## config.mk

```make
export PLATFORM = ihp-sg13g2
export DESIGN_NAME = dbus_uart_tx_flat
export DESIGN_NICKNAME = d
export VERILOG_FILES = /design/src/rtl/uart_pkg.sv /design/src/rtl/dbus_uart_tx_if.sv /design/src/rtl/uart_tx_fifo.sv /design/src/rtl/dbus_uart_tx.sv /design/src/flat_wrapper.sv
export SDC_FILE = /design/constraint.sdc
export NUM_CORES = 1
export LEC_CHECK = 0
export ABC_AREA = 1
export BUFFER_PORTS_ARGS = -buffer_cell sg13g2_buf_4
export CAP_MARGIN = 10
export CELL_PAD_IN_SITES_DETAIL_PLACEMENT = 2
export CELL_PAD_IN_SITES_GLOBAL_PLACEMENT = 2
export CORE_ASPECT_RATIO = 0.75
export CORE_MARGIN = 24
export CORE_UTILIZATION = 40
export DETAILED_ROUTE_END_ITERATION = 16
export GPL_ROUTABILITY_DRIVEN = 0
export PLACE_DENSITY_LB_ADDON = 0.1
export SLEW_MARGIN = 20
export SYNTH_ARGS = -nofsm -noshare
export SYNTH_HDL_FRONTEND = slang
export SYNTH_SLANG_ARGS = --single-unit
```

## constraint.sdc

```tcl
create_clock -name i_Clock -period 3.75 [get_ports i_Clock]
set_clock_uncertainty 0.1 [all_clocks]
set_input_delay 0.375 -clock i_Clock [delete_from_list [all_inputs] [get_ports i_Clock]]
set_output_delay 0.375 -clock i_Clock [all_outputs]
set_load 0.02 [all_outputs]
```

## src/rtl/uart_pkg.sv

```systemverilog
// rtl/uart_pkg.sv - shared types, register offsets and STAT bit positions for dbus_uart_tx
package uart_pkg;

    typedef enum logic [2:0] {
        IDLE,
        START,
        DATA,
        PARITY,
        STOP
    } tx_state_t;

    localparam int unsigned REG_DATA = 0;
    localparam int unsigned REG_STAT = 4;
    localparam int unsigned REG_DIV  = 8;

    localparam int STAT_BUSY    = 0;
    localparam int STAT_FULL    = 1;
    localparam int STAT_EMPTY   = 2;
    localparam int STAT_OVF     = 3;
    localparam int STAT_CNT_LSB = 4;
    localparam int STAT_PAR_EN  = 8;

    // FIFO occupancy shown in a 4-bit field, pinned at 15 for deep FIFOs
    function automatic logic [3:0] sat_nibble(input int unsigned v);
        return (v > 15) ? 4'hF : v[3:0];
    endfunction

endpackage

```

## src/rtl/dbus_uart_tx_if.sv

```systemverilog
// rtl/dbus_uart_tx_if.sv - data-memory bus slice seen by the UART register window
interface dbus_uart_tx_if #(
    parameter int ADDR_WIDTH = 10,
    parameter int DATA_WIDTH = 32
);
    logic [ADDR_WIDTH-1:0] i_Addr;
    logic                  i_WrEnable;
    logic [DATA_WIDTH-1:0] i_WrData;
    logic [DATA_WIDTH-1:0] o_RdData;

    modport master (output i_Addr, output i_WrEnable, output i_WrData, input  o_RdData);
    modport slave  (input  i_Addr, input  i_WrEnable, input  i_WrData, output o_RdData);
endinterface

```

## src/rtl/uart_tx_fifo.sv

```systemverilog
// rtl/uart_tx_fifo.sv - synchronous byte FIFO feeding the UART shifter
module uart_tx_fifo #(
    parameter int WIDTH = 8,
    parameter int DEPTH = 8
) (
    input  logic                       clk,
    input  logic                       rst_n,
    input  logic                       push,
    input  logic                       pop,
    input  logic [WIDTH-1:0]           din,
    output logic [WIDTH-1:0]           dout,
    output logic                       full,
    output logic                       empty,
    output logic [$clog2(DEPTH):0]     count
);
    localparam int AW = $clog2(DEPTH);

    logic [WIDTH-1:0] mem [DEPTH];
    logic [AW-1:0]    wr_ptr;
    logic [AW-1:0]    rd_ptr;
    logic             do_push;
    logic             do_pop;

    assign full    = (count == (AW+1)'(DEPTH));
    assign empty   = (count == '0);
    // a push into a full FIFO is still accepted when a pop frees a slot in the same cycle
    assign do_pop  = pop && !empty;
    assign do_push = push && (!full || do_pop);
    assign dout    = mem[rd_ptr];

    // storage array, no reset needed since reads are gated by count
    always_ff @(posedge clk) begin
        if (do_push) mem[wr_ptr] <= din;
    end

    // pointers wrap naturally because DEPTH is a power of two
    always_ff @(posedge clk or negedge rst_n) begin
        if (!rst_n) begin
            wr_ptr <= '0;
            rd_ptr <= '0;
            count  <= '0;
        end else begin
            if (do_push) wr_ptr <= wr_ptr + 1'b1;
            if (do_pop)  rd_ptr <= rd_ptr + 1'b1;
            case ({do_push, do_pop})
                2'b10:   count <= count + 1'b1;
                2'b01:   count <= count - 1'b1;
                default: count <= count;
            endcase
        end
    end
endmodule

```

## src/rtl/dbus_uart_tx.sv

```systemverilog
// rtl/dbus_uart_tx.sv - memory-mapped 8N1 UART transmitter; UART_TX_PARITY_EN adds an even parity bit
module dbus_uart_tx
    import uart_pkg::*;
#(
    parameter int                    DATA_WIDTH      = 32,
    parameter int                    ADDR_WIDTH      = 10,
    parameter logic [ADDR_WIDTH-1:0] BASE_ADDR       = ADDR_WIDTH'('h210),
    parameter int                    FIFO_DEPTH      = 8,
    parameter int                    DEFAULT_DIVISOR = 434
) (
    input  logic          i_Clock,
    input  logic          i_Reset,
    dbus_uart_tx_if.slave bus,
    output logic          o_Tx,
    output logic          o_Irq
);
    localparam int CW = $clog2(FIFO_DEPTH) + 1;
    localparam logic [ADDR_WIDTH-1:0] OFF_DATA = ADDR_WIDTH'(REG_DATA);
    localparam logic [ADDR_WIDTH-1:0] OFF_STAT = ADDR_WIDTH'(REG_STAT);
    localparam logic [ADDR_WIDTH-1:0] OFF_DIV  = ADDR_WIDTH'(REG_DIV);

    logic [ADDR_WIDTH-1:0] offset;
    logic [ADDR_WIDTH-1:0] word_off;
    logic                  hit_data, hit_stat, hit_div;
    logic                  fifo_push, fifo_pop, fifo_full, fifo_empty;
    logic [7:0]            fifo_dout;
    logic [CW-1:0]         fifo_count;
    logic [15:0]           div_q;
    logic [15:0]           reload;
    logic                  ovf_q;
    logic [8:0]            stat;
    tx_state_t             state;
    logic [15:0]           baud_cnt;
    logic                  bit_done;
    logic [7:0]            shift_q;
    logic [2:0]            bit_idx;
`ifdef UART_TX_PARITY_EN
    logic                  par_q;
`endif
    logic                  unused_bits;

    // addresses below BASE_ADDR wrap to a large offset and miss every register
    assign offset      = bus.i_Addr - BASE_ADDR;
    assign word_off    = {offset[ADDR_WIDTH-1:2], 2'b00};
    assign hit_data    = (word_off == OFF_DATA);
    assign hit_stat    = (word_off == OFF_STAT);
    assign hit_div     = (word_off == OFF_DIV);
    assign unused_bits = &{1'b0, offset[1:0], bus.i_WrData[DATA_WIDTH-1:16]};

    assign fifo_push = bus.i_WrEnable && hit_data;
    assign bit_done  = (baud_cnt == 16'd0);
    assign fifo_pop  = !fifo_empty && ((state == IDLE) || (state == STOP && bit_done));
    // divisors below 2 run as 2 so a bit always spans at least two clocks
    assign reload    = (div_q < 16'd2) ? 16'd1 : div_q - 16'd1;
    assign o_Irq     = fifo_empty && (state == IDLE);

    uart_tx_fifo #(.WIDTH(8), .DEPTH(FIFO_DEPTH)) u_fifo (
        .clk   (i_Clock),
        .rst_n (i_Reset),
        .push  (fifo_push),
        .pop   (fifo_pop),
        .din   (bus.i_WrData[7:0]),
        .dout  (fifo_dout),
        .full  (fifo_full),
        .empty (fifo_empty),
        .count (fifo_count)
    );

    // divisor register and sticky overflow flag
    always_ff @(posedge i_Clock or negedge i_Reset) begin
        if (!i_Reset) begin
            div_q <= 16'(DEFAULT_DIVISOR);
            ovf_q <= 1'b0;
        end else begin
            if (bus.i_WrEnable && hit_div) div_q <= bus.i_WrData[15:0];
            if (fifo_push && fifo_full && !fifo_pop)
                ovf_q <= 1'b1;
            else if (bus.i_WrEnable && hit_stat && bus.i_WrData[STAT_OVF])
                ovf_q <= 1'b0;
        end
    end

    // transmit FSM: one state step per bit period, line level registered
    always_ff @(posedge i_Clock or negedge i_Reset) begin
        if (!i_Reset) begin
            state    <= IDLE;
            baud_cnt <= '0;
            shift_q  <= '0;
            bit_idx  <= '0;
            o_Tx     <= 1'b1;
`ifdef UART_TX_PARITY_EN
            par_q    <= 1'b0;
`endif
        end else if (state != IDLE && !bit_done) begin
            baud_cnt <= baud_cnt - 16'd1;
        end else begin
            case (state)
                IDLE, STOP: begin
                    if (!fifo_empty) begin
                        shift_q  <= fifo_dout;
`ifdef UART_TX_PARITY_EN
                        par_q    <= ^fifo_dout;
`endif
                        baud_cnt <= reload;
                        o_Tx     <= 1'b0;
                        state    <= START;
                    end else begin
                        o_Tx  <= 1'b1;
                        state <= IDLE;
                    end
                end
                START: begin
                    o_Tx     <= shift_q[0];
                    shift_q  <= shift_q >> 1;
                    bit_idx  <= 3'd0;
                    baud_cnt <= reload;
                    state    <= DATA;
                end
                DATA: begin
                    baud_cnt <= reload;
                    if (bit_idx == 3'd7) begin
`ifdef UART_TX_PARITY_EN
                        o_Tx  <= par_q;
                        state <= PARITY;
`else
                        o_Tx  <= 1'b1;
                        state <= STOP;
`endif
                    end else begin
                        o_Tx    <= shift_q[0];
                        shift_q <= shift_q >> 1;
                        bit_idx <= bit_idx + 3'd1;
                    end
                end
                PARITY: begin
                    baud_cnt <= reload;
                    o_Tx     <= 1'b1;
                    state    <= STOP;
                end
                default: begin
                    o_Tx  <= 1'b1;
                    state <= IDLE;
                end
            endcase
        end
    end

    // status word and combinational read mux
    always_comb begin
        stat                            = '0;
        stat[STAT_BUSY]                 = (state != IDLE);
        stat[STAT_FULL]                 = fifo_full;
        stat[STAT_EMPTY]                = fifo_empty;
        stat[STAT_OVF]                  = ovf_q;
        stat[STAT_CNT_LSB+3:STAT_CNT_LSB] = sat_nibble(32'(fifo_count));
`ifdef UART_TX_PARITY_EN
        stat[STAT_PAR_EN]               = 1'b1;
`endif
        bus.o_RdData = '0;
        if (hit_stat)     bus.o_RdData[8:0]  = stat;
        else if (hit_div) bus.o_RdData[15:0] = div_q;
    end
endmodule

```

## src/flat_wrapper.sv

```systemverilog
// flat-port wrapper written by rule: the top's interface ports become plain ports
module dbus_uart_tx_flat import uart_pkg::*;
#(
    parameter int                    DATA_WIDTH      = 32,
    parameter int                    ADDR_WIDTH      = 10,
    parameter logic [ADDR_WIDTH-1:0] BASE_ADDR       = ADDR_WIDTH'('h210),
    parameter int                    FIFO_DEPTH      = 8,
    parameter int                    DEFAULT_DIVISOR = 434
)
  (i_Clock, i_Reset, o_Tx, o_Irq, bus_i_Addr, bus_i_WrEnable, bus_i_WrData, bus_o_RdData);
  dbus_uart_tx_if #(.ADDR_WIDTH(ADDR_WIDTH), .DATA_WIDTH(DATA_WIDTH)) bus_i ();
  input  logic i_Clock;
  input  logic i_Reset;
  output logic o_Tx;
  output logic o_Irq;
  input wire logic [$bits(bus_i.i_Addr)-1:0] bus_i_Addr;
  input wire logic [$bits(bus_i.i_WrEnable)-1:0] bus_i_WrEnable;
  input wire logic [$bits(bus_i.i_WrData)-1:0] bus_i_WrData;
  output wire logic [$bits(bus_i.o_RdData)-1:0] bus_o_RdData;
  assign bus_i.i_Addr = bus_i_Addr;
  assign bus_i.i_WrEnable = bus_i_WrEnable;
  assign bus_i.i_WrData = bus_i_WrData;
  assign bus_o_RdData = bus_i.o_RdData;
  dbus_uart_tx #(.DATA_WIDTH(DATA_WIDTH), .ADDR_WIDTH(ADDR_WIDTH), .BASE_ADDR(BASE_ADDR), .FIFO_DEPTH(FIFO_DEPTH), .DEFAULT_DIVISOR(DEFAULT_DIVISOR)) u_core (.i_Clock(i_Clock), .i_Reset(i_Reset), .bus(bus_i), .o_Tx(o_Tx), .o_Irq(o_Irq));
endmodule
```

==> results of run 1 <==
==> flip-flops by register name (all words and copies together), names as in the netlist <==
signal / flops
u_core.bit_idx: 3
u_core.state: 3
u_core.ovf_q: 1
u_core.baud_cnt: 16
u_core.u_fifo.mem: 64
u_core.u_fifo.rd_ptr: 3
u_core.div_q: 16
u_core.o_Tx: 1
u_core.u_fifo.count: 4
u_core.u_fifo.wr_ptr: 3
u_core.shift_q: 8
==> stage by stage <==
step / instances / cell area [sq um]
2_1_floorplan: 858 / 12000
3_3_place_gp: 909 / 12700
3_5_place_dp: 909 / 12700
4_1_cts: 964 / 14200
5_1_grt: 964 / 14200
6_report: 964 / 14200
==> final cells by class <==
type | instances | area share
Sequential cell | 122 | 0.421
Multi-Input combinational cell | 522 | 0.324
Clock buffer | 49 | 0.106
Timing Repair Buffer | 97 | 0.0721
Tie cell | 80 | 0.0409
Inverter | 88 | 0.0339
Clock inverter | 6 | 0.00230
==> synth_stat cells (all sizes together), types with 2 or more instances <==
cell and number:
buf 46, a22oi 11, a21oi 53, a221oi 4
dfrbpq 122, nand4 8, nor3 16, o21ai 115
xnor2 16, nand2 155, nand3 52, inv 88
nor4 4, nor2 50, nand3b 2, and2 2
nand2b 32
==> critical path, stage by stage, from the launching register on <==
cell      delay, ps
dfrbpq_1        210
nor2_2          120
nand4_1         270
nor3_2          150
nand4_1         330
nor3_2          200
nand4_1         310
a21oi_2         220
inv_2            90
nand2_2          70
nand2_2          90
nor2_2          150
nand3_1         290
buf_1           220
o21ai_1         130
==> layer usage <==
| metal | vias up | global-route usage | routed length (microns) |
|---|---|---|---|
| Metal3 | 60 | 0.132 | 12600 |
| Metal1 | 2934 | - | - |
| Metal4 | 0 | 0.000991 | 289 |
| Metal2 | 2757 | 0.189 | 15100 |
| Metal5 | - | 0 | 0 |
==> final timing paths <==
kind | slack [ps] | end
max | 650 | u_core.u_fifo.mem[2][7]$_DFFE_PP_
min | 70 | u_core.div_q[8]$_DFFE_PN1P_
max reg2reg | 650 | u_core.u_fifo.mem[2][7]$_DFFE_PP_
min reg2reg | 190 | u_core.u_fifo.mem[5][7]$_DFFE_PP_
max in group asynchronous | 2290 | u_core.div_q[13]$_DFFE_PN0P_
min in group asynchronous | 120 | u_core.u_fifo.count[0]$_DFFE_PN0P_
==> cell families after synthesis <==
logic type,Yosys count
compound gates,184
xor+xnor,16
buf+inv,134
flops,122
mux,1
other cells,2
simple gates,321
==> report_power, final <==
| group | total (uW) | internal [uW] | switching [uW] |
|---|---|---|---|
| logic | 985 | 320 | 665 |
| clock network | 1780 | 1270 | 510 |
| registers | 2150 | 2050 | 100 |
==> reports/metrics.csv, run 1 <==
stage;metric;value;unit
run_status;outcome;complete, but fails checks;
run_status;failing checks;fanout limit;
clock_tree;CTS sink count;122;
yosys;Syn Area/Cell;14.7;sq um
routing;Routed WL;28100;microns
sta;FMAX;0.322;GHz
yosys;Yosys top cell by area;dfrbpq_1;
job;Max Cap Violations;0;
routing;detailed-route vias per instance;5.97;
pwr;VDD IR-drop max;0.00917;V
floorplan;Starting Density;0.408;
yosys;Post-Syn Instances;780;
yosys;Post-Synthesis Cell Area;11500;sq um
clock_tree;Reg clk slew, reported paths;20;ps
finish;Syn-to-layout area delta;23.9;%
routing;via count;5751;
setup_path;critical path arrival;3230;ps
place;Setup WS pre-CTS;730;ps
sta;Fin. Hold Viols;0;
yosys;mux contribution to synthesized area;0.00158;
sta;RSZ-0062 raised after global routing;no;
sta;Fin Setup TNS;0;ps
floorplan;Die Span Y;195;microns
clock_tree;number of CTS-inserted buffers;49;
clock_tree;clock root cell;buf_8;
grt;vias in the first global route;6324;
clock_tree;setup bufs post-CTS;0;
clock_tree;Worst-Skew Late Latency;380;ps
pwr;Leak;0.923;uW
setup_path;Setup crit end kind;flop;
yosys;Yosys warning count;1;
floorplan;total die area;47400;sq um
sta;final worst path period share;0.827;
finish;Util after Layout;0.506;
clock_tree;CTS tree;built;
finish;fill count;1822;
place;DP HPWL;21000;microns
sta;Period minus WS final;3100;ps
yosys;Synth cell types;27;
finish;fin nets;1005;
sta;max-fanout violation count;1;
grt;initial antenna violation count;0;
setup_path;Required @ worst endpoint;3870;ps
sta;Slew headroom;0.761;
sta;Pins Over Slew Limit;0;
setup_path;CP Launch Type;flop;
floorplan;num rows;38;
routing;antenna viol nets, final;0;
yosys;simple-gate share of the synthesized area;0.229;
clock_tree;CTS max path bufs;3;
clock_tree;Hold-fix buffers, CTS;0;
yosys;Yosys reg bits;122;
setup_path;CP Class;flop to flop;
min_path;HP Start;bus_i_WrData[8];
yosys;top area cells in the synthesized netlist;dfrbpq_1 (52%), nand2_1 (9.3%), o21ai_1 (9.1%), inv_1 (4.1%), a21oi_1 (4.1%);
routing;TritonRoute pass-1 iters;4;
floorplan;width of the die;243;microns
yosys;main combinational cell family by area after synthesis;simple AND/OR/NAND/NOR gates;
finish;most common cell after layout, fill and taps aside;nand2_1;
yosys;complex-gate fraction of the synthesized area;0.150;
finish;Multi-input gate area;4590;sq um
clock_tree;post-cts resize count;0;
routing;Residual DRC;0;
floorplan;floorplan core area;28100;sq um
sta;Fin Hold WS;72.1;ps
finish;register area;5980;sq um
yosys;XOR/XNOR share of the synthesized area;0.0203;
grt;GRT Total Usage;0.0791;
pwr;Power Dens Cells;346;nW/um^2
pwr;overall power;4910;uW
yosys;predominant post-synthesis flop cell;dfrbpq_1;
floorplan;I/O Pins;79;
sta;Least-Margin Pin Slew;599;ps
place;port bufs;44;
grt;global-route wire length before repair;44100;microns
setup_path;Crit Path Max Fanout;8;
finish;share of cells above drive strength 1;0.112;
setup_path;Reg2Reg Depth;14;
setup_path;Critical Path Source;u_core.baud_cnt[0]$_DFFE_PN0P_;
grt;largest net degree at the start of global routing;17;
finish;most frequent cells in the layout;nand2_1 (147), dfrbpq_1 (122), o21ai_1 (115);
sta;final setup vio count;0;
routing;wire length per cell;29.1;microns
yosys;top-area cell type share of the netlist area;0.522;
floorplan;# Taps;0;
sta;final setup margin;648;ps
clock_tree;H-Tree Depth;5;
routing;Starting DRT DRC Count;204;
grt;total congestion overflow;0;
setup_path;worst flop-to-flop path startpoint;u_core.baud_cnt[0]$_DFFE_PN0P_;
finish;n_diodes;0;
min_path;Hold Crit Depth;2;
min_path;Hold WC Path Type;input port to flop;
yosys;Seq/Total Area, Yosys;0.522;
(Power assumes the default switching activity.)
==> run 2: changes to the inputs <==
--- a/config.mk
+++ b/config.mk
@@ -12,7 +12,7 @@
 export CELL_PAD_IN_SITES_GLOBAL_PLACEMENT = 2
 export CORE_ASPECT_RATIO = 0.75
 export CORE_MARGIN = 24
-export CORE_UTILIZATION = 40
+export CORE_UTILIZATION = 34
 export DETAILED_ROUTE_END_ITERATION = 16
 export GPL_ROUTABILITY_DRIVEN = 0
 export PLACE_DENSITY_LB_ADDON = 0.1
==> constraint.sdc (replaced) <==
create_clock -name i_Clock -period 2.7 [get_ports i_Clock]
set_clock_uncertainty 0.1 [all_clocks]
set_input_delay 0.27 -clock i_Clock [delete_from_list [all_inputs] [get_ports i_Clock]]
set_output_delay 0.27 -clock i_Clock [all_outputs]
set_load 0.02 [all_outputs]
==> run 2 against run 1 <==
  * The run still ends with fanout limit unresolved
  * Sequential power is 39% higher
  * Critical path type unchanged
  * Highest routed layer unchanged
  * Combinational power is 41% higher
  * Global-route usage is 0.93 points lower
  * Die area is 14% higher
  * Setup slack worse by 420 ps
==> reports/metrics.csv, run 2 (synthesized netlist as in run 1, its figures left out) <==
stage;metric;value;unit;change
routing;TritonRoute pass-1 iters;4;;unchanged
grt;GR peak layer;Metal2;;unchanged
routing;antenna viol nets, final;0;;unchanged
floorplan;Starting Density;0.349;;was 0.408
sta;Slew headroom;0.835;;was 0.761
setup_path;CP Launch Type;flop;;unchanged
grt;global-route wire length before repair;44000;microns;was 44100 microns
routing;Routed WL;27800;microns;was 28100 microns
place;placed inst area;12700;sq um;about the same
sta;Period minus WS final;2480;ps;was 3100 ps
finish;Syn-to-layout area delta;26.7;%;was 23.9%
sta;Fin Setup TNS;0;ps;unchanged
floorplan;num rows;41;;was 38
job;Max Cap Violations;0;;unchanged
place;port bufs;44;;unchanged
routing;Starting DRT DRC Count;187;;was 204
grt;vias in the first global route;6374;;was 6324
setup_path;worst flop-to-flop path startpoint;u_core.baud_cnt[0]$_DFFE_PN0P_;;unchanged
min_path;HP Start;bus_i_WrData[3];;was bus_i_WrData[8]
finish;fill count;2176;;was 1822
finish;most frequent cells in the layout;nand2_1 (147), dfrbpq_1 (122), o21ai_1 (115);;unchanged
finish;n_diodes;0;;unchanged
floorplan;total die area;53800;sq um;was 47400 sq um
min_path;Hold WC Path Type;input port to flop;;unchanged
setup_path;Worst path slowest cell;dfrbpq_1;;was nand4_1
pwr;overall power;6820;uW;was 4910 uW
clock_tree;clock root cell;buf_8;;unchanged
floorplan;width of the die;260;microns;was 243 microns
sta;Pins Over Slew Limit;0;;unchanged
routing;Residual DRC;0;;unchanged
floorplan;# Taps;0;;unchanged
finish;top flop regs;u_core.u_fifo.mem (64), u_core.baud_cnt (16), u_core.div_q (16);;unchanged
place;DP HPWL;21700;microns;was 21000 microns
clock_tree;Reg clk slew, reported paths;20;ps;about the same
run_status;failing checks;fanout limit;;unchanged
sta;Least-Margin Pin Slew;413;ps;was 599 ps
clock_tree;CTS sink count;122;;unchanged
sta;FMAX;0.404;GHz;was 0.322 GHz
floorplan;floorplan core area;32800;sq um;was 28100 sq um
run_status;outcome;complete, but fails checks;;unchanged
setup_path;Max stage delay on crit path;210;ps;was 330 ps
grt;Global Route Metal4 Usage;0;;was 0.000991
place;DP Cell Count;918;;was 909
grt;grt Metal3 use;0.121;;was 0.132
finish;Largest register FFs;64;;unchanged
clock_tree;CTS tree;built;;unchanged
sta;final worst path period share;0.917;;was 0.827
clock_tree;Worst-Skew Late Latency;370;ps;was 380 ps
setup_path;Buffers & Inverters on Critical Path;3;;was 2
setup_path;R2R Setup Slk;220;ps;was 650 ps
finish;most common cell after layout, fill and taps aside;nand2_1;;unchanged
min_path;hold endpoint;u_core.div_q[3]$_DFFE_PN0P_;;was u_core.div_q[8]$_DFFE_PN1P_
sta;max-fanout violation count;1;;unchanged
routing;detailed-route vias per instance;5.71;;was 5.97
grt;initial antenna violation count;0;;unchanged
sta;RSZ-0062 raised after global routing;no;;unchanged
sta;Fin. Hold Viols;0;;unchanged
grt;largest net degree at the start of global routing;17;;unchanged
setup_path;Reg2Reg Depth;15;;was 14
finish;cell area after layout;14500;sq um;was 14200 sq um
pwr;Leak;1.20;uW;was 0.923 uW
routing;wire length per cell;28.1;microns;was 29.1 microns
finish;Layout Cells excl Fill;989;;was 964
pwr;VDD IR-drop max;0.0102;V;was 0.00917 V
setup_path;CP Class;flop to flop;;unchanged
setup_path;Setup crit end kind;flop;;unchanged
grt;Metal2 GRT Util;0.163;;was 0.189
grt;total congestion overflow;0;;unchanged
setup_path;cell family with most CP delay;simple AND/OR/NAND/NOR gates;;unchanged
clock_tree;number of CTS-inserted buffers;49;;unchanged
grt;GRT Total Usage;0.0698;;was 0.0791
sta;Fin Hold WS;41.8;ps;was 72.1 ps
setup_path;Required @ worst endpoint;2830;ps;was 3870 ps
min_path;Hold Crit Depth;3;;was 2
setup_path;critical path arrival;2600;ps;was 3230 ps
setup_path;r2r endpoint;u_core.u_fifo.mem[1][5]$_DFFE_PP_;;was u_core.u_fifo.mem[2][7]$_DFFE_PP_
setup_path;CP cell instances;nor2_2, nand4_1, nor3_2, nand4_1, buf_2, nor3_2, nand4_1, a21oi_2, inv_2, nand2_2, nand2_2, nor2_2, nand2_2, buf_1, o21ai_1;;was nor2_2, nand4_1, nor3_2, nand4_1, nor3_2, nand4_1, a21oi_2, inv_2, nand2_2, nand2_2, nor2_2, nand3_1, buf_1, o21ai_1
finish;share of cells above drive strength 1;0.113;;was 0.112
pwr;Power Dens Cells;470;nW/um^2;was 346 nW/um^2
sta;final setup vio count;0;;unchanged
floorplan;Die Span Y;207;microns;was 195 microns
setup_path;Crit Path Max Fanout;8;;unchanged
clock_tree;H-Tree Depth;5;;unchanged
finish;fin nets;1030;;was 1005
finish;register with the most flip-flops;u_core.u_fifo.mem;;unchanged
routing;via count;5648;;was 5751
floorplan;I/O Pins;79;;unchanged
clock_tree;CTS max path bufs;3;;unchanged
run 2: cell count changes in the layout (fill, tap and decap cells not counted):
cell	before	now
buf_1	53	59
buf_2	0	4
dlygate4sd3_1	0	15
run 2: final cells by class:
class,instances,area [sq um],share of cell area
flip-flops and latches,122,5980,0.412
multi-input cells,522,4590,0.316
clock buffers,49,1500,0.104
repair buffers,122,1350,0.0929
tie cells,80,581,0.0400
inverters,88,481,0.0331
clock inverters,6,32.7,0.00225
run 2: how the worst max path moves through the flow:
stage / start / end / slack (ps) / cells past startpoint
4_1_cts: u_core.baud_cnt[0]$_DFFE_PN0P_ / u_core.u_fifo.mem[2][1]$_DFFE_PP_ / 200 / 14
5_1_grt: u_core.baud_cnt[0]$_DFFE_PN0P_ / u_core.u_fifo.mem[2][5]$_DFFE_PP_ / 20 / 15
3_3_place_gp: u_core.baud_cnt[0]$_DFFE_PN0P_ / u_core.u_fifo.mem[2][2]$_DFFE_PP_ / 260 / 14
3_5_place_dp: u_core.baud_cnt[0]$_DFFE_PN0P_ / u_core.u_fifo.mem[2][1]$_DFFE_PP_ / 220 / 14
2_1_floorplan: u_core.baud_cnt[0]$_DFFE_PN0P_ / u_core.u_fifo.mem[2][0]$_DFFE_PP_ / 570 / 15
6_report: u_core.baud_cnt[0]$_DFFE_PN0P_ / u_core.u_fifo.mem[1][5]$_DFFE_PP_ / 220 / 15
run 2: where the power goes:
| part | switching [uW] | internal (uW) |
|---|---|---|
| Sequential | 134 | 2840 |
| Clock | 699 | 1760 |
| Combinational | 920 | 469 |
run 2: what timing repair did:
action	in CTS	in global routing
resized for setup	0	1
hold buffers	14	1
setup buffers	0	1
setup endpoints to repair	0	11
hold endpoints to repair	14	4
run 2: tightest hold or removal path, cell delays in order:
cell	delay (ps)
buf_4	70
inv_1	50
o21ai_1	80
run 2: per-layer routing:
| layer | routed length [microns] | up-vias |
|---|---|---|
| Metal5 | 0 | - |
| Metal4 | 88 | 0 |
| Metal3 | 13200 | 16 |
| Metal2 | 14600 | 2638 |
| Metal1 | - | 2994 |
run 2: stage by stage:
stage / utilization / worst slack [ps]
after floorplan: - / 567
after global placement: 0.388 / 265
after detailed placement: 0.388 / 216
after CTS: 0.442 / 198
after global routing: 0.443 / 18.7
final: 0.443 / 224
==> run 3: changes to the inputs <==
--- a/config.mk
+++ b/config.mk
@@ -19,4 +19,5 @@
 export SLEW_MARGIN = 20
 export SYNTH_ARGS = -nofsm -noshare
 export SYNTH_HDL_FRONTEND = slang
+export SYNTH_HIERARCHICAL = 1
 export SYNTH_SLANG_ARGS = --single-unit
==> run 3 against run 2 <==
  * The run still ends with fanout limit unresolved
  * Via count increased by 0.69%
  * Synthesized cell count stayed put
  * Core utilization increased by 0.95 points
  * Register-to-register slack lost 30 ps
  * Die area grew 1.6%
  * Flip-flop and latch count unchanged
  * Cell count grew 2.1%
  * Fmax down 1.0%
  * Synthesized area is 2.0% higher
  * Clock-buffer cell count stayed put
  * Combinational power grew 4%
  * Largest power group unchanged
==> reports/metrics.csv, run 3 <==
stage;metric;value;unit;change
run_status;outcome;complete, but fails checks;;unchanged
run_status;failing checks;fanout limit;;unchanged
routing;Metal4 wire length;244;microns;was 88 microns
setup_path;CP Class;flop to flop;;unchanged
setup_path;Setup crit end kind;flop;;unchanged
clock_tree;clock root cell;buf_8;;unchanged
finish;Util after Layout;0.452;;was 0.443
sta;FMAX;0.400;GHz;was 0.404 GHz
floorplan;total die area;54700;sq um;was 53800 sq um
grt;total congestion overflow;0;;unchanged
routing;Starting DRT DRC Count;206;;was 187
routing;wire length per cell;29.1;microns;was 28.1 microns
pwr;Leak;1.21;uW;was 1.20 uW
floorplan;# Taps;0;;unchanged
clock_tree;CTS sink count;122;;unchanged
yosys;predominant post-synthesis flop cell;dfrbpq_1;;unchanged
yosys;Post-Synthesis Cell Area;11700;sq um;was 11500 sq um
yosys;top area cells in the synthesized netlist;dfrbpq_1 (51%), o21ai_1 (8.6%), nand2_1 (7.3%), nor2_1 (6.7%), a21oi_1 (4.1%);;was dfrbpq_1 (52%), nand2_1 (9.3%), o21ai_1 (9.1%), inv_1 (4.1%), a21oi_1 (4.1%)
finish;most frequent cells in the layout;dfrbpq_1 (121), nand2_1 (116), o21ai_1 (111);;was nand2_1 (147), dfrbpq_1 (122), o21ai_1 (115)
min_path;HP Start;bus_i_WrEnable;;was bus_i_WrData[3]
grt;initial antenna violation count;0;;unchanged
sta;Period minus WS final;2500;ps;was 2480 ps
finish;most common cell after layout, fill and taps aside;dfrbpq_1;;was nand2_1
floorplan;Die Span Y;209;microns;was 207 microns
routing;detailed-route vias per instance;5.63;;was 5.71
sta;Pins Over Slew Limit;0;;unchanged
grt;vias in the first global route;6376;;was 6374
sta;final setup vio count;0;;unchanged
clock_tree;Reg clk slew, reported paths;20;ps;about the same
routing;Max Used Layer;Metal4;;unchanged
clock_tree;H-Tree Depth;5;;unchanged
grt;GRT Total Usage;0.0720;;was 0.0698
sta;max-fanout violation count;1;;unchanged
yosys;Yosys top cell by area;dfrbpq_1;;unchanged
floorplan;I/O Pins;79;;unchanged
place;port bufs;44;;unchanged
yosys;commonest cells in the netlist;dfrbpq_1 (122), nand2_1 (117), o21ai_1 (111);;was nand2_1 (147), dfrbpq_1 (122), o21ai_1 (115)
yosys;top-area cell type share of the netlist area;0.511;;was 0.522
yosys;top-count cell post-synth;dfrbpq_1;;was nand2_1
setup_path;CP Launch Type;flop;;unchanged
setup_path;Critical Path Source;u_core/baud_cnt[1]$_DFFE_PN0P_;;was u_core.baud_cnt[0]$_DFFE_PN0P_
setup_path;Crit Path Max Fanout;8;;unchanged
clock_tree;number of CTS-inserted buffers;49;;unchanged
grt;global-route wire length before repair;45000;microns;was 44000 microns
pwr;Power Dens Cells;460;nW/um^2;was 470 nW/um^2
floorplan;floorplan core area;33200;sq um;was 32800 sq um
yosys;Yosys warning count;5;;was 1
finish;n_diodes;0;;unchanged
yosys;Yosys reg bits;122;;unchanged
floorplan;num rows;41;;unchanged
finish;Largest register FFs;64;;unchanged
clock_tree;CTS tree;built;;unchanged
sta;Fin Setup TNS;0;ps;unchanged
yosys;Syn Area/Cell;15.0;sq um;was 14.7 sq um
job;Max Cap Violations;0;;unchanged
place;placed inst area;13100;sq um;was 12700 sq um
routing;antenna viol nets, final;0;;unchanged
clock_tree;CTS max path bufs;3;;unchanged
min_path;Hold WC Path Type;input port to flop;;unchanged
routing;Metal3 WL post-DR;14700;microns;was 13200 microns
finish;register with the most flip-flops;u_core/u_fifo/mem;;was u_core.u_fifo.mem
setup_path;critical path arrival;2630;ps;was 2600 ps
grt;largest net degree at the start of global routing;17;;unchanged
finish;cell area after layout;15000;sq um;was 14500 sq um
clock_tree;Worst-Skew Late Latency;370;ps;about the same
sta;Slew headroom;0.848;;was 0.835
routing;Metal2 WL;14400;microns;was 14600 microns
finish;Syn-to-layout area delta;28.3;%;was 26.7%
finish;share of cells above drive strength 1;0.140;;was 0.113
yosys;Post-Syn Instances;780;;unchanged
routing;Routed WL;29400;microns;was 27800 microns
sta;Fin Hold WS;80.1;ps;was 41.8 ps
sta;final worst path period share;0.926;;was 0.917
finish;Layout Cells excl Fill;1010;;was 989
setup_path;worst flop-to-flop path startpoint;u_core/baud_cnt[1]$_DFFE_PN0P_;;was u_core.baud_cnt[0]$_DFFE_PN0P_
setup_path;Required @ worst endpoint;2830;ps;about the same
sta;Fin. Hold Viols;0;;unchanged
sta;Least-Margin Pin Slew;381;ps;was 413 ps
place;DP HPWL;22800;microns;was 21700 microns
routing;Residual DRC;0;;unchanged
place;DP Cell Count;928;;was 918
finish;fin nets;1051;;was 1030
yosys;Seq/Total Area, Yosys;0.511;;was 0.522
floorplan;width of the die;262;microns;was 260 microns
floorplan;Starting Density;0.352;;was 0.349
routing;via count;5687;;was 5648
finish;top flop regs;u_core/u_fifo/mem (64), u_core/baud_cnt (16), u_core/div_q (16);;was u_core.u_fifo.mem (64), u_core.baud_cnt (16), u_core.div_q (16)
yosys;Synth cell types;34;;was 27
pwr;VDD IR-drop max;0.0128;V;was 0.0102 V
routing;TritonRoute pass-1 iters;5;;was 4
[run 3: final cells by class]
cell class,count,area (sq um)
clock buffer,49,1500
clock inverter,6,32.7
fill,2186,18200
inverter,87,484
multi-input combinational,524,4790
sequential,122,5980
tie,80,581
timing repair buffer,142,1630
[run 3: final timing paths]
kind	to	slack, ps	cells after the start
min in group asynchronous	u_core/div_q[13]$_DFFE_PN0P_	380	2
hold reg to reg	u_core/shift_q[7]$_DFFE_PN0P_	190	2
setup reg to reg	u_core/u_fifo/mem[7][1]$_DFFE_PP_	200	21
setup / recovery	u_core/u_fifo/mem[7][1]$_DFFE_PP_	200	21
hold / removal	u_core/ovf_q$_DFFE_PN0P_	80	4
max in group asynchronous	u_core/baud_cnt[9]$_DFFE_PN0P_	1560	4
[run 3: layer usage]
metal   vias up  global-route usage
Metal4        0                   0
Metal5        -                   0
Metal3       33               0.132
Metal1     3017                   -
Metal2     2637               0.159
[run 3: cells by family after synthesis]
logic type,count (synthesis),synth area share
buffers and inverters,132,0.0787
AOI/OAI and AO/OA,189,0.155
other,2,0.00124
muxes,10,0.0155
DFF,122,0.511
and+or+nand+nor,301,0.209
xor gates and xnor gates,24,0.0298
[run 3: critical path, stage by stage (launching register included)]
cell	delay [ps]
dfrbpq_1	190
nor2_2	100
nand3_1	130
nor3_2	120
nand3_1	100
buf_4	100
nor3_2	120
nand3_1	150
nor3_2	130
nand3_1	140
nand2_2	60
nand2b_2	70
inv_1	50
nand2b_2	90
nand2_2	70
inv_4	50
nand2_2	110
buf_1	110
nor3_2	80
buf_2	160
nor2_1	60
a21oi_1	80
[run 3: repair_timing]
action,CTS,global route
hold buffers,17,0
endpoints found under the setup margin,0,36
setup buffers,0,10
gates resized for setup,0,3
endpoints found under the hold margin,32,0
[run 3: through the flow]
stage | setup slack (ps) | total power, uW
after floorplan | 254 | 3880
after global placement | 227 | 4300
after detailed placement | 161 | 4380
after CTS | 140 | 6920
after global routing | -5.21 | 7240
final | 199 | 6900
[run 3: power breakdown]
| part | total, uW | internal (uW) | switching [uW] |
|---|---|---|---|
| Sequential | 2970 | 2800 | 169 |
| Clock | 2480 | 1760 | 724 |
| Combinational | 1450 | 531 | 918 |
| Total | 6900 | 5090 | 1810 |
